==> src/rtl/apbspi_apb_master_if.sv <==
// apbspi_apb_if: APB bus between the initiator and the SPI peripheral
interface apbspi_apb_if #(
  parameter int ADDR_WIDTH = 32
);
  logic [ADDR_WIDTH-1:0] paddr;
  logic                  psel;
  logic                  penable;
  logic                  pwrite;
  logic [31:0]           pwdata;
  logic [31:0]           prdata;
  logic                  pready;
  logic                  pslverr;
  modport master (output paddr, psel, penable, pwrite, pwdata, input prdata, pready, pslverr);
  modport slave (input paddr, psel, penable, pwrite, pwdata, output prdata, pready, pslverr);
endinterface

==> src/rtl/apbspi_apb_master.sv <==
// apbspi_apb_master: command/response stream to APB SETUP/ACCESS transfers with ACCESS timeout
module apbspi_apb_master #(
  parameter int ADDR_WIDTH     = 32,
  parameter int TIMEOUT_CYCLES = 16
) (
  input  logic                  pclk,
  input  logic                  presetn,
  input  logic                  cmd_valid,
  output logic                  cmd_ready,
  input  logic [ADDR_WIDTH-1:0] cmd_addr,
  input  logic                  cmd_write,
  input  logic [31:0]           cmd_wdata,
  output logic                  rsp_valid,
  input  logic                  rsp_ready,
  output logic [31:0]           rsp_rdata,
  output logic                  rsp_err,
  output logic                  rsp_timeout,
  apbspi_apb_if.master          apb
);
  localparam int CW = (TIMEOUT_CYCLES == 0) ? 1 : $clog2(TIMEOUT_CYCLES + 1);
  typedef enum logic [1:0] {IDLE, SETUP, ACCESS, RESP} state_t;
  state_t                state_q, state_d;
  logic [ADDR_WIDTH-1:0] paddr_q, paddr_d;
  logic                  pwrite_q, pwrite_d;
  logic [31:0]           pwdata_q, pwdata_d;
  logic [CW-1:0]         cnt_q, cnt_d;
  logic [31:0]           rsp_rdata_q, rsp_rdata_d;
  logic                  rsp_err_q, rsp_err_d;
  logic                  rsp_timeout_q, rsp_timeout_d;
  logic                  accept, done, tmo;
  always_ff @(posedge pclk or negedge presetn) begin
    if (!presetn) begin
      state_q       <= IDLE;
      paddr_q       <= '0;
      pwrite_q      <= 1'b0;
      pwdata_q      <= '0;
      cnt_q         <= '0;
      rsp_rdata_q   <= '0;
      rsp_err_q     <= 1'b0;
      rsp_timeout_q <= 1'b0;
    end else begin
      state_q       <= state_d;
      paddr_q       <= paddr_d;
      pwrite_q      <= pwrite_d;
      pwdata_q      <= pwdata_d;
      cnt_q         <= cnt_d;
      rsp_rdata_q   <= rsp_rdata_d;
      rsp_err_q     <= rsp_err_d;
      rsp_timeout_q <= rsp_timeout_d;
    end
  end
  // pready wins over a timeout landing in the same cycle
  always_comb begin
    accept  = state_q == IDLE && cmd_valid;
    done    = state_q == ACCESS && apb.pready;
    tmo     = TIMEOUT_CYCLES != 0 && state_q == ACCESS && !apb.pready && cnt_q == CW'(TIMEOUT_CYCLES - 1);
    state_d = state_q == IDLE   ? (cmd_valid ? SETUP : IDLE) :
              state_q == SETUP  ? ACCESS :
              state_q == ACCESS ? ((done || tmo) ? RESP : ACCESS) :
                                  (rsp_ready ? IDLE : RESP);
  end
  always_comb begin
    paddr_d       = accept ? cmd_addr : paddr_q;
    pwrite_d      = accept ? cmd_write : pwrite_q;
    pwdata_d      = accept ? (cmd_write ? cmd_wdata : 32'h0) : pwdata_q;
    cnt_d         = state_q == SETUP ? '0 :
                    (state_q == ACCESS && !apb.pready && cnt_q != '1) ? cnt_q + CW'(1) : cnt_q;
    rsp_rdata_d   = done ? (pwrite_q ? 32'h0 : apb.prdata) : tmo ? 32'h0 : rsp_rdata_q;
    rsp_err_d     = done ? apb.pslverr : (tmo | rsp_err_q);
    rsp_timeout_d = done ? 1'b0 : (tmo | rsp_timeout_q);
  end
  always_comb begin
    cmd_ready   = state_q == IDLE;
    rsp_valid   = state_q == RESP;
    rsp_rdata   = rsp_rdata_q;
    rsp_err     = rsp_err_q;
    rsp_timeout = rsp_timeout_q;
    apb.psel    = state_q == SETUP || state_q == ACCESS;
    apb.penable = state_q == ACCESS;
    apb.paddr   = paddr_q;
    apb.pwrite  = pwrite_q;
    apb.pwdata  = pwdata_q;
  end
endmodule
==> src/flat_wrapper.sv <==
// flat-port wrapper written by rule: the top's interface ports become plain ports
module apbspi_apb_master_flat 
#(
  parameter int ADDR_WIDTH     = 32,
  parameter int TIMEOUT_CYCLES = 16
)
  (pclk, presetn, cmd_valid, cmd_ready, cmd_addr, cmd_write, cmd_wdata, rsp_valid, rsp_ready, rsp_rdata, rsp_err, rsp_timeout, apb_paddr, apb_psel, apb_penable, apb_pwrite, apb_pwdata, apb_prdata, apb_pready, apb_pslverr);
  apbspi_apb_if #(.ADDR_WIDTH(ADDR_WIDTH)) apb_i ();
  input  logic pclk;
  input  logic presetn;
  input  logic cmd_valid;
  output logic cmd_ready;
  input  logic [ADDR_WIDTH-1:0] cmd_addr;
  input  logic cmd_write;
  input  logic [31:0] cmd_wdata;
  output logic rsp_valid;
  input  logic rsp_ready;
  output logic [31:0] rsp_rdata;
  output logic rsp_err;
  output logic rsp_timeout;
  output wire logic [$bits(apb_i.paddr)-1:0] apb_paddr;
  output wire logic [$bits(apb_i.psel)-1:0] apb_psel;
  output wire logic [$bits(apb_i.penable)-1:0] apb_penable;
  output wire logic [$bits(apb_i.pwrite)-1:0] apb_pwrite;
  output wire logic [$bits(apb_i.pwdata)-1:0] apb_pwdata;
  input wire logic [$bits(apb_i.prdata)-1:0] apb_prdata;
  input wire logic [$bits(apb_i.pready)-1:0] apb_pready;
  input wire logic [$bits(apb_i.pslverr)-1:0] apb_pslverr;
  assign apb_paddr = apb_i.paddr;
  assign apb_psel = apb_i.psel;
  assign apb_penable = apb_i.penable;
  assign apb_pwrite = apb_i.pwrite;
  assign apb_pwdata = apb_i.pwdata;
  assign apb_i.prdata = apb_prdata;
  assign apb_i.pready = apb_pready;
  assign apb_i.pslverr = apb_pslverr;
  apbspi_apb_master #(.ADDR_WIDTH(ADDR_WIDTH), .TIMEOUT_CYCLES(TIMEOUT_CYCLES)) u_core (.pclk(pclk), .presetn(presetn), .cmd_valid(cmd_valid), .cmd_ready(cmd_ready), .cmd_addr(cmd_addr), .cmd_write(cmd_write), .cmd_wdata(cmd_wdata), .rsp_valid(rsp_valid), .rsp_ready(rsp_ready), .rsp_rdata(rsp_rdata), .rsp_err(rsp_err), .rsp_timeout(rsp_timeout), .apb(apb_i));
endmodule
==> config.mk <==
export PLATFORM = ihp-sg13g2
export DESIGN_NAME = apbspi_apb_master_flat
export DESIGN_NICKNAME = d
export VERILOG_FILES = /design/src/rtl/apbspi_apb_master_if.sv /design/src/rtl/apbspi_apb_master.sv /design/src/flat_wrapper.sv
export SDC_FILE = /design/constraint.sdc
export NUM_CORES = 1
export LEC_CHECK = 0
export BUFFER_PORTS_ARGS = -buffer_cell sg13g2_buf_2
export CORE_MARGIN = 25
export CORE_UTILIZATION = 55
export DETAILED_ROUTE_END_ITERATION = 6
export PLACE_DENSITY = 0.88
export SLEW_MARGIN = 40
export SYNTH_ARGS = -nofsm -noshare
export SYNTH_HDL_FRONTEND = slang
export SYNTH_SLANG_ARGS = --single-unit
export TNS_END_PERCENT = 5
==> constraint.sdc <==
create_clock -name pclk -period 1.35 [get_ports pclk]
set_input_delay 0.0675 -clock pclk [delete_from_list [all_inputs] [get_ports pclk]]
set_output_delay 0.0675 -clock pclk [all_outputs]
set_load 0.05 [all_outputs]
==> impl_metrics.ini, run 1 <==
[sta]
slew_headroom = 0.905
period_share = 0.948
drv_fanout = 1
rsz0062_at_grt = false
tns_ns = 0
skew_ns = 0.00519
tightestPinTransition_ns = 0.238
fmax_mhz = 781
hold_viol_final = 0
slew_viol_final = 0
setup_violations = 0
period_minus_slack_ns = 1.28

[power]
switchingPower_mw = 5.65
power.internal_mw = 9.45
power_frac_seq = 0.465
ir_drop_uv = 15900
comb_power_share = 0.424
power_frac_clock = 0.111
leakagePower_nw = 320
p_per_area_nw_per_um2 = 1150
switching_share = 0.374

[grt]
globalRoutemetal4Util = 0.0113
busiest_layer = Metal2
globalRouteTotalUtil = 0.119
grt_pass1_vias = 5127
grt_max_degree = 17
grt.metal2_usage = 0.316
gr-total-overflow = 0
grt_pass1_wl_mm = 41.5
antenna_found_initial = 0
grt.metal3_usage = 0.167

[drt]
drc = 0
wl_per_cell_um = 34.5
drt-initial-drc-count = 513
vias = 5170
wl_metal3_mm = 11.7
drt_wl_total_mm = 28.6
via_per_inst = 6.25
wl_metal4_mm = 1.91
wl_metal2_mm = 14.9
drtPass1Iterations = 5
detail-route-antenna-nets = 0

[layout]
n_antenna_cell = 0
post-route-util = 0.820
fin_area_um2 = 13200
multi_input_area_um2 = 3330
finalNetCount = 926
seqCellArea_um2 = 5190
drive_gt1_frac = 0.288
mostFrequentLayoutCell = buf_2
layout_common_cells = 213 x buf_2, 106 x dfrbpq_1, 97 x dlygate4sd3_1, 78 x buf_1, 65 x mux2_1
area_delta_synth_final_pct = 42.7
fillers = 512

[yosys]
synthesis.nets = 555
synth_seq_cells = 106
syn_area_per_cell_um2 = 20.4
synth_cell_type_count = 29
syn-instance-count = 452
ys.warnings.count = 1
syn_area_um2 = 9220
yosysSeqAreaShare = 0.563

[cts]
root_buffer = buf_4
cts_sinks = 106
insertion_delay_ns = 0.34
htree_levels = 4
post_cts.repair.setup_buffers = 0
cts.clk_slew.worst_paths_ns = 0.04
cts_buffer_depth = 2
cts_tree = built
cts_inserted_buffers = 17

[placement]
routabilityCongestion = 0.595
place_area_um2 = 11100
portBuffers = 205
dp_hpwl_mm = 19.1

[critical_path]
start_kind = register
worstSetupPathType = register to register
crit_fanout = 8
required_ns = 1.56
cp_data_arrival_time_ns = 1.49
cp-end-kind = register

[run]
maxCapViolations = 0

[outcome]
violations = fanout limit
status = complete, but fails checks

[die]
dieArea_um2 = 32200
die_y_um = 180
core_um2 = 16000
tapCellCount = 0
pin_count = 206
start_util = 0.575
die_x_um = 180
core.rowCount = 33

[hold_path]
hold_class = primary input to register
path summary, 6_finish.rpt:
path / startpoint / endpoint / slack, ns / cells after the start
setup / recovery: u_core.apb.pwrite / u_core.rsp_rdata[0] / 0.07 / 5
hold / removal: cmd_wdata[7] / u_core.apb.pwdata[7] / 0.03 / 3
setup reg to reg: u_core.apb.pwrite / u_core.rsp_rdata[0] / 0.07 / 5
hold reg to reg: u_core.apb.paddr[10] / u_core.apb.paddr[10] / 0.32 / 1
max in group asynchronous: presetn / u_core.apb.pwdata[29] / 0.31 / 6
min in group asynchronous: presetn / u_core.apb.pwdata[1] / 0.38 / 2
registers in the layout, summed over array words and instances (netlist names):
signal,cells
u_core.apb.paddr,32
u_core.apb.pwdata,32
u_core.rsp_rdata,32
u_core.cnt_q,5
u_core.state_q,2
u_core.apb.pwrite,1
u_core.rsp_err,1
u_core.rsp_timeout,1
area by class of cell:
cell class	instances	area share
clock buffer	17	0.0298
clock inverter	6	0.00248
inverter	9	0.00469
multi-input combinational	297	0.253
sequential	106	0.395
timing repair buffer	392	0.315
worst max-delay path: stages, from the launching register on:
cell and delay (ns):
dfrbpq_1 0.20, inv_1 0.16, buf_1 0.21, nand4_1 0.13
dlygate4sd3_1 0.41, nand3_1 0.05
repair_timing:
action / 4_1_cts / 5_1_grt
resized for setup: 0 / 1
setup endpoints to repair: 0 / 1
hold buffers: 97 / 0
endpoints found under the hold margin: 99 / 0
cells in the mapped netlist:
cell type	number	share of area
a21oi_1	3	0.0030
or4_1	1	0.0016
buf_16	5	0.025
and3_1	1	0.0014
buf_4	7	0.011
inv_8	1	0.0020
or2_1	1	0.00098
nor2b_1	33	0.032
nand3_1	32	0.031
mux2_1	65	0.13
dfrbpq_1	106	0.56
nor2_2	1	0.0012
buf_2	7	0.0069
nand2_2	1	0.0012
nand2_1	37	0.029
o21ai_1	35	0.034
or3_1	1	0.0014
a221oi_1	5	0.0079
and2_1	33	0.032
nand2b_1	4	0.0039
nand4_1	34	0.040
nand3b_1	2	0.0028
nor4_1	1	0.0012
buf_8	6	0.015
buf_1	15	0.012
inv_1	8	0.0047
a22oi_1	1	0.0012
nor2_1	3	0.0024
nor3_1	3	0.0030
cells by family after synthesis:
group                  share of synthesized area
AOI/OAI and AO/OA                         0.0464
buffers and inverters                     0.0763
DFF                                        0.563
muxes                                      0.128
and+or+nand+nor                            0.186
per-stage QoR:
stage / hold slack (ns) / setup slack [ns] / std cells / total power, mW
floorplan: 0.142 / 0.319 / 452 / 11.3
global placement: 0.224 / 0.353 / 706 / 12.9
detailed placement: 0.239 / 0.256 / 707 / 13.1
CTS: 0.00146 / 0.0651 / 827 / 14.9
global route: 0.0102 / 0.00202 / 827 / 15.7
finish: 0.0313 / 0.0697 / 827 / 15.1
routing by layer:
layer,part of all wire,up-vias
Metal5,0,-
Metal4,0.067,0
Metal3,0.41,275
Metal2,0.52,2485
Metal1,-,2410
power by group through the flow:
| stage | logic (mW) | registers (mW) | clock network (mW) |
|---|---|---|---|
| after floorplan | 2.20 | 9.08 | 0 |
| after global placement | 5.95 | 6.91 | 0 |
| after detailed placement | 6.12 | 6.95 | 0 |
| after CTS | 6.29 | 6.93 | 1.66 |
| after global routing | 6.75 | 7.12 | 1.81 |
| final | 6.40 | 7.02 | 1.67 |
Note: power is estimated with default switching activity, not from simulation.
==> run 2: changes to the inputs <==
--- a/config.mk
+++ b/config.mk
@@ -6,10 +6,12 @@
 export NUM_CORES = 1
 export LEC_CHECK = 0
 export BUFFER_PORTS_ARGS = -buffer_cell sg13g2_buf_2
+export CELL_PAD_IN_SITES_DETAIL_PLACEMENT = 0
+export CELL_PAD_IN_SITES_GLOBAL_PLACEMENT = 2
 export CORE_MARGIN = 25
-export CORE_UTILIZATION = 55
+export CORE_UTILIZATION = 36
 export DETAILED_ROUTE_END_ITERATION = 6
-export PLACE_DENSITY = 0.88
+export PLACE_DENSITY_LB_ADDON = 0.1
 export SLEW_MARGIN = 40
 export SYNTH_ARGS = -nofsm -noshare
 export SYNTH_HDL_FRONTEND = slang
==> constraint.sdc (replaced) <==
create_clock -name pclk -period 1.49 [get_ports pclk]
set_input_delay 0.0745 -clock pclk [delete_from_list [all_inputs] [get_ports pclk]]
set_output_delay 0.0745 -clock pclk [all_outputs]
set_load 0.05 [all_outputs]
==> run 2 against run 1 <==
Against the previous run: clock power grew 45%; the flow still finishes with violations (fanout limit); flip-flop and latch count did not move; largest power group unchanged; critical endpoint is now apb_penable; clock skew is 0.00050 ns higher.
==> impl_metrics.ini, run 2 (synthesis gave the netlist of run 1 again) <==
[die]
dieArea_um2 = 44100
die_x_um = 210
die_y_um = 210
core_um2 = 24700
pin_count = 206
core.rowCount = 41
start_util = 0.373
tapCellCount = 0

[drt]
drtPass1Iterations = 4
wl_metal3_mm = 11.2
highest_layer = Metal4
via_per_inst = 5.53
wl_metal4_um = 244
drc = 0
detail-route-antenna-nets = 0
wl_per_cell_um = 30.2
vias = 4339
drt-initial-drc-count = 204
drt_wl_total_mm = 23.7
wl_metal2_mm = 12.2

[cts]
insertion_delay_ns = 0.29
cts_sinks = 106
root_buffer = buf_8
cts_inserted_buffers = 17
htree_levels = 4
cts_buffer_depth = 2
cts_tree = built
post_cts.repair.setup_buffers = 0
cts.clk_slew.worst_paths_ns = 0.03

[sta]
tns_ns = 0
fin_ws_ns = 0.136
skew_ns = 0.00569
rsz0062_at_grt = false
hold_viol_final = 0
tightestPinTransition_ns = 0.297
period_minus_slack_ns = 1.35
fmax_mhz = 739
period_share = 0.908
slew_viol_final = 0
slew_headroom = 0.881
setup_violations = 0
drv_fanout = 1

[grt]
grt_pass1_wl_mm = 35.0
antenna_found_initial = 0
globalRouteTotalUtil = 0.0702
gr-total-overflow = 0
grt_pass1_vias = 4846
grt_max_degree = 17

[layout]
mostFrequentLayoutCell = buf_2
area_delta_synth_final_pct = 39.8
drive_gt1_frac = 0.295
finalNetCount = 883
fillers = 1411
n_antenna_cell = 0
layout_common_cells = 210 x buf_2, 106 x dfrbpq_1, 71 x buf_1, 67 x dlygate4sd3_1, 65 x mux2_1

[critical_path]
cp-end-kind = output pin
r2r_slack_ns = 0.18
start_kind = register
worstSetupPathType = register to output pin
cp_data_arrival_time_ns = 1.28
required_ns = 1.42
crit_fanout = 8

[placement]
pre_cts_ws_ns = 0.334
portBuffers = 205
dp_hpwl_mm = 19.4
routabilityCongestion = 0.592

[run]
maxCapViolations = 0

[power]
ir_drop_uv = 26000
leakagePower_nw = 837
p_per_area_nw_per_um2 = 1100

[hold_path]
hold_class = primary input to register

[outcome]
violations = fanout limit
status = complete, but fails checks
## run 2: cell types whose count changed in the layout (fill, tap and decap cells not counted)
cell,before,now
dlygate4sd3_1,97,67
buf_16,0,16
buf_1,78,71
nand2b_2,1,0
buf_8,17,1
buf_2,213,210
nand2b_1,3,4
buf_4,4,1
## run 2: routing by layer
layer,vias up,global-route usage
Metal5,-,0
Metal3,44,0.122
Metal2,1979,0.162
Metal4,0,0
Metal1,2316,-
## run 2: report_power, final
| group | internal, mW | switching, mW | total [mW] |
|---|---|---|---|
| clock | 1.62 | 0.798 | 2.42 |
| sequential | 5.71 | 0.530 | 6.24 |
| combinational | 1.95 | 3.57 | 5.52 |
## run 2: layout make-up
| cell class | count | area, um^2 | share of cell area |
|---|---|---|---|
| flip-flops and latches | 106 | 5190 | 0.403 |
| repair buffers | 349 | 3530 | 0.274 |
| multi-input cells | 297 | 3330 | 0.258 |
| clock buffers | 17 | 749 | 0.0581 |
| inverters | 9 | 61.7 | 0.00478 |
| clock inverters | 6 | 32.7 | 0.00253 |
## run 2: worst max-delay path, stage by stage, from the launching register on
cell	delay, ns
dfrbpq_1	0.22
nand2b_1	0.22
inv_8	0.05
buf_1	0.17
buf_1	0.15
buf_2	0.18
## run 2: worst paths after layout
kind / startpoint / to / depth (start not counted)
worst max register to register: u_core.state_q[1] / u_core.rsp_rdata[13] / 6
max in group asynchronous: presetn / u_core.apb.pwdata[25] / 3
worst max-delay path: u_core.state_q[1] / apb_penable / 5
worst min register to register: u_core.rsp_timeout / u_core.rsp_timeout / 2
min in group asynchronous: presetn / u_core.apb.paddr[9] / 2
worst min-delay path: apb_prdata[12] / u_core.rsp_rdata[12] / 3
## run 2: metrics by stage
stage               hold WS [ns]  cell area (um^2)  utilization  power (mW)  std cells
floorplan                  0.149              9220            -        10.2        452
global placement           0.228             11000        0.446        11.7        694
detailed placement         0.228             11000        0.446        11.8        694
CTS                     0.000288             12900        0.521        14.4        783
global route              0.0126             12900        0.522        14.8        784
finish                    0.0135             12900        0.522        14.2        784
## run 2: repair_timing
action                    CTS  global route
hold buffers               66             1
hold endpoints to repair   65             1
gates resized for setup     0             0
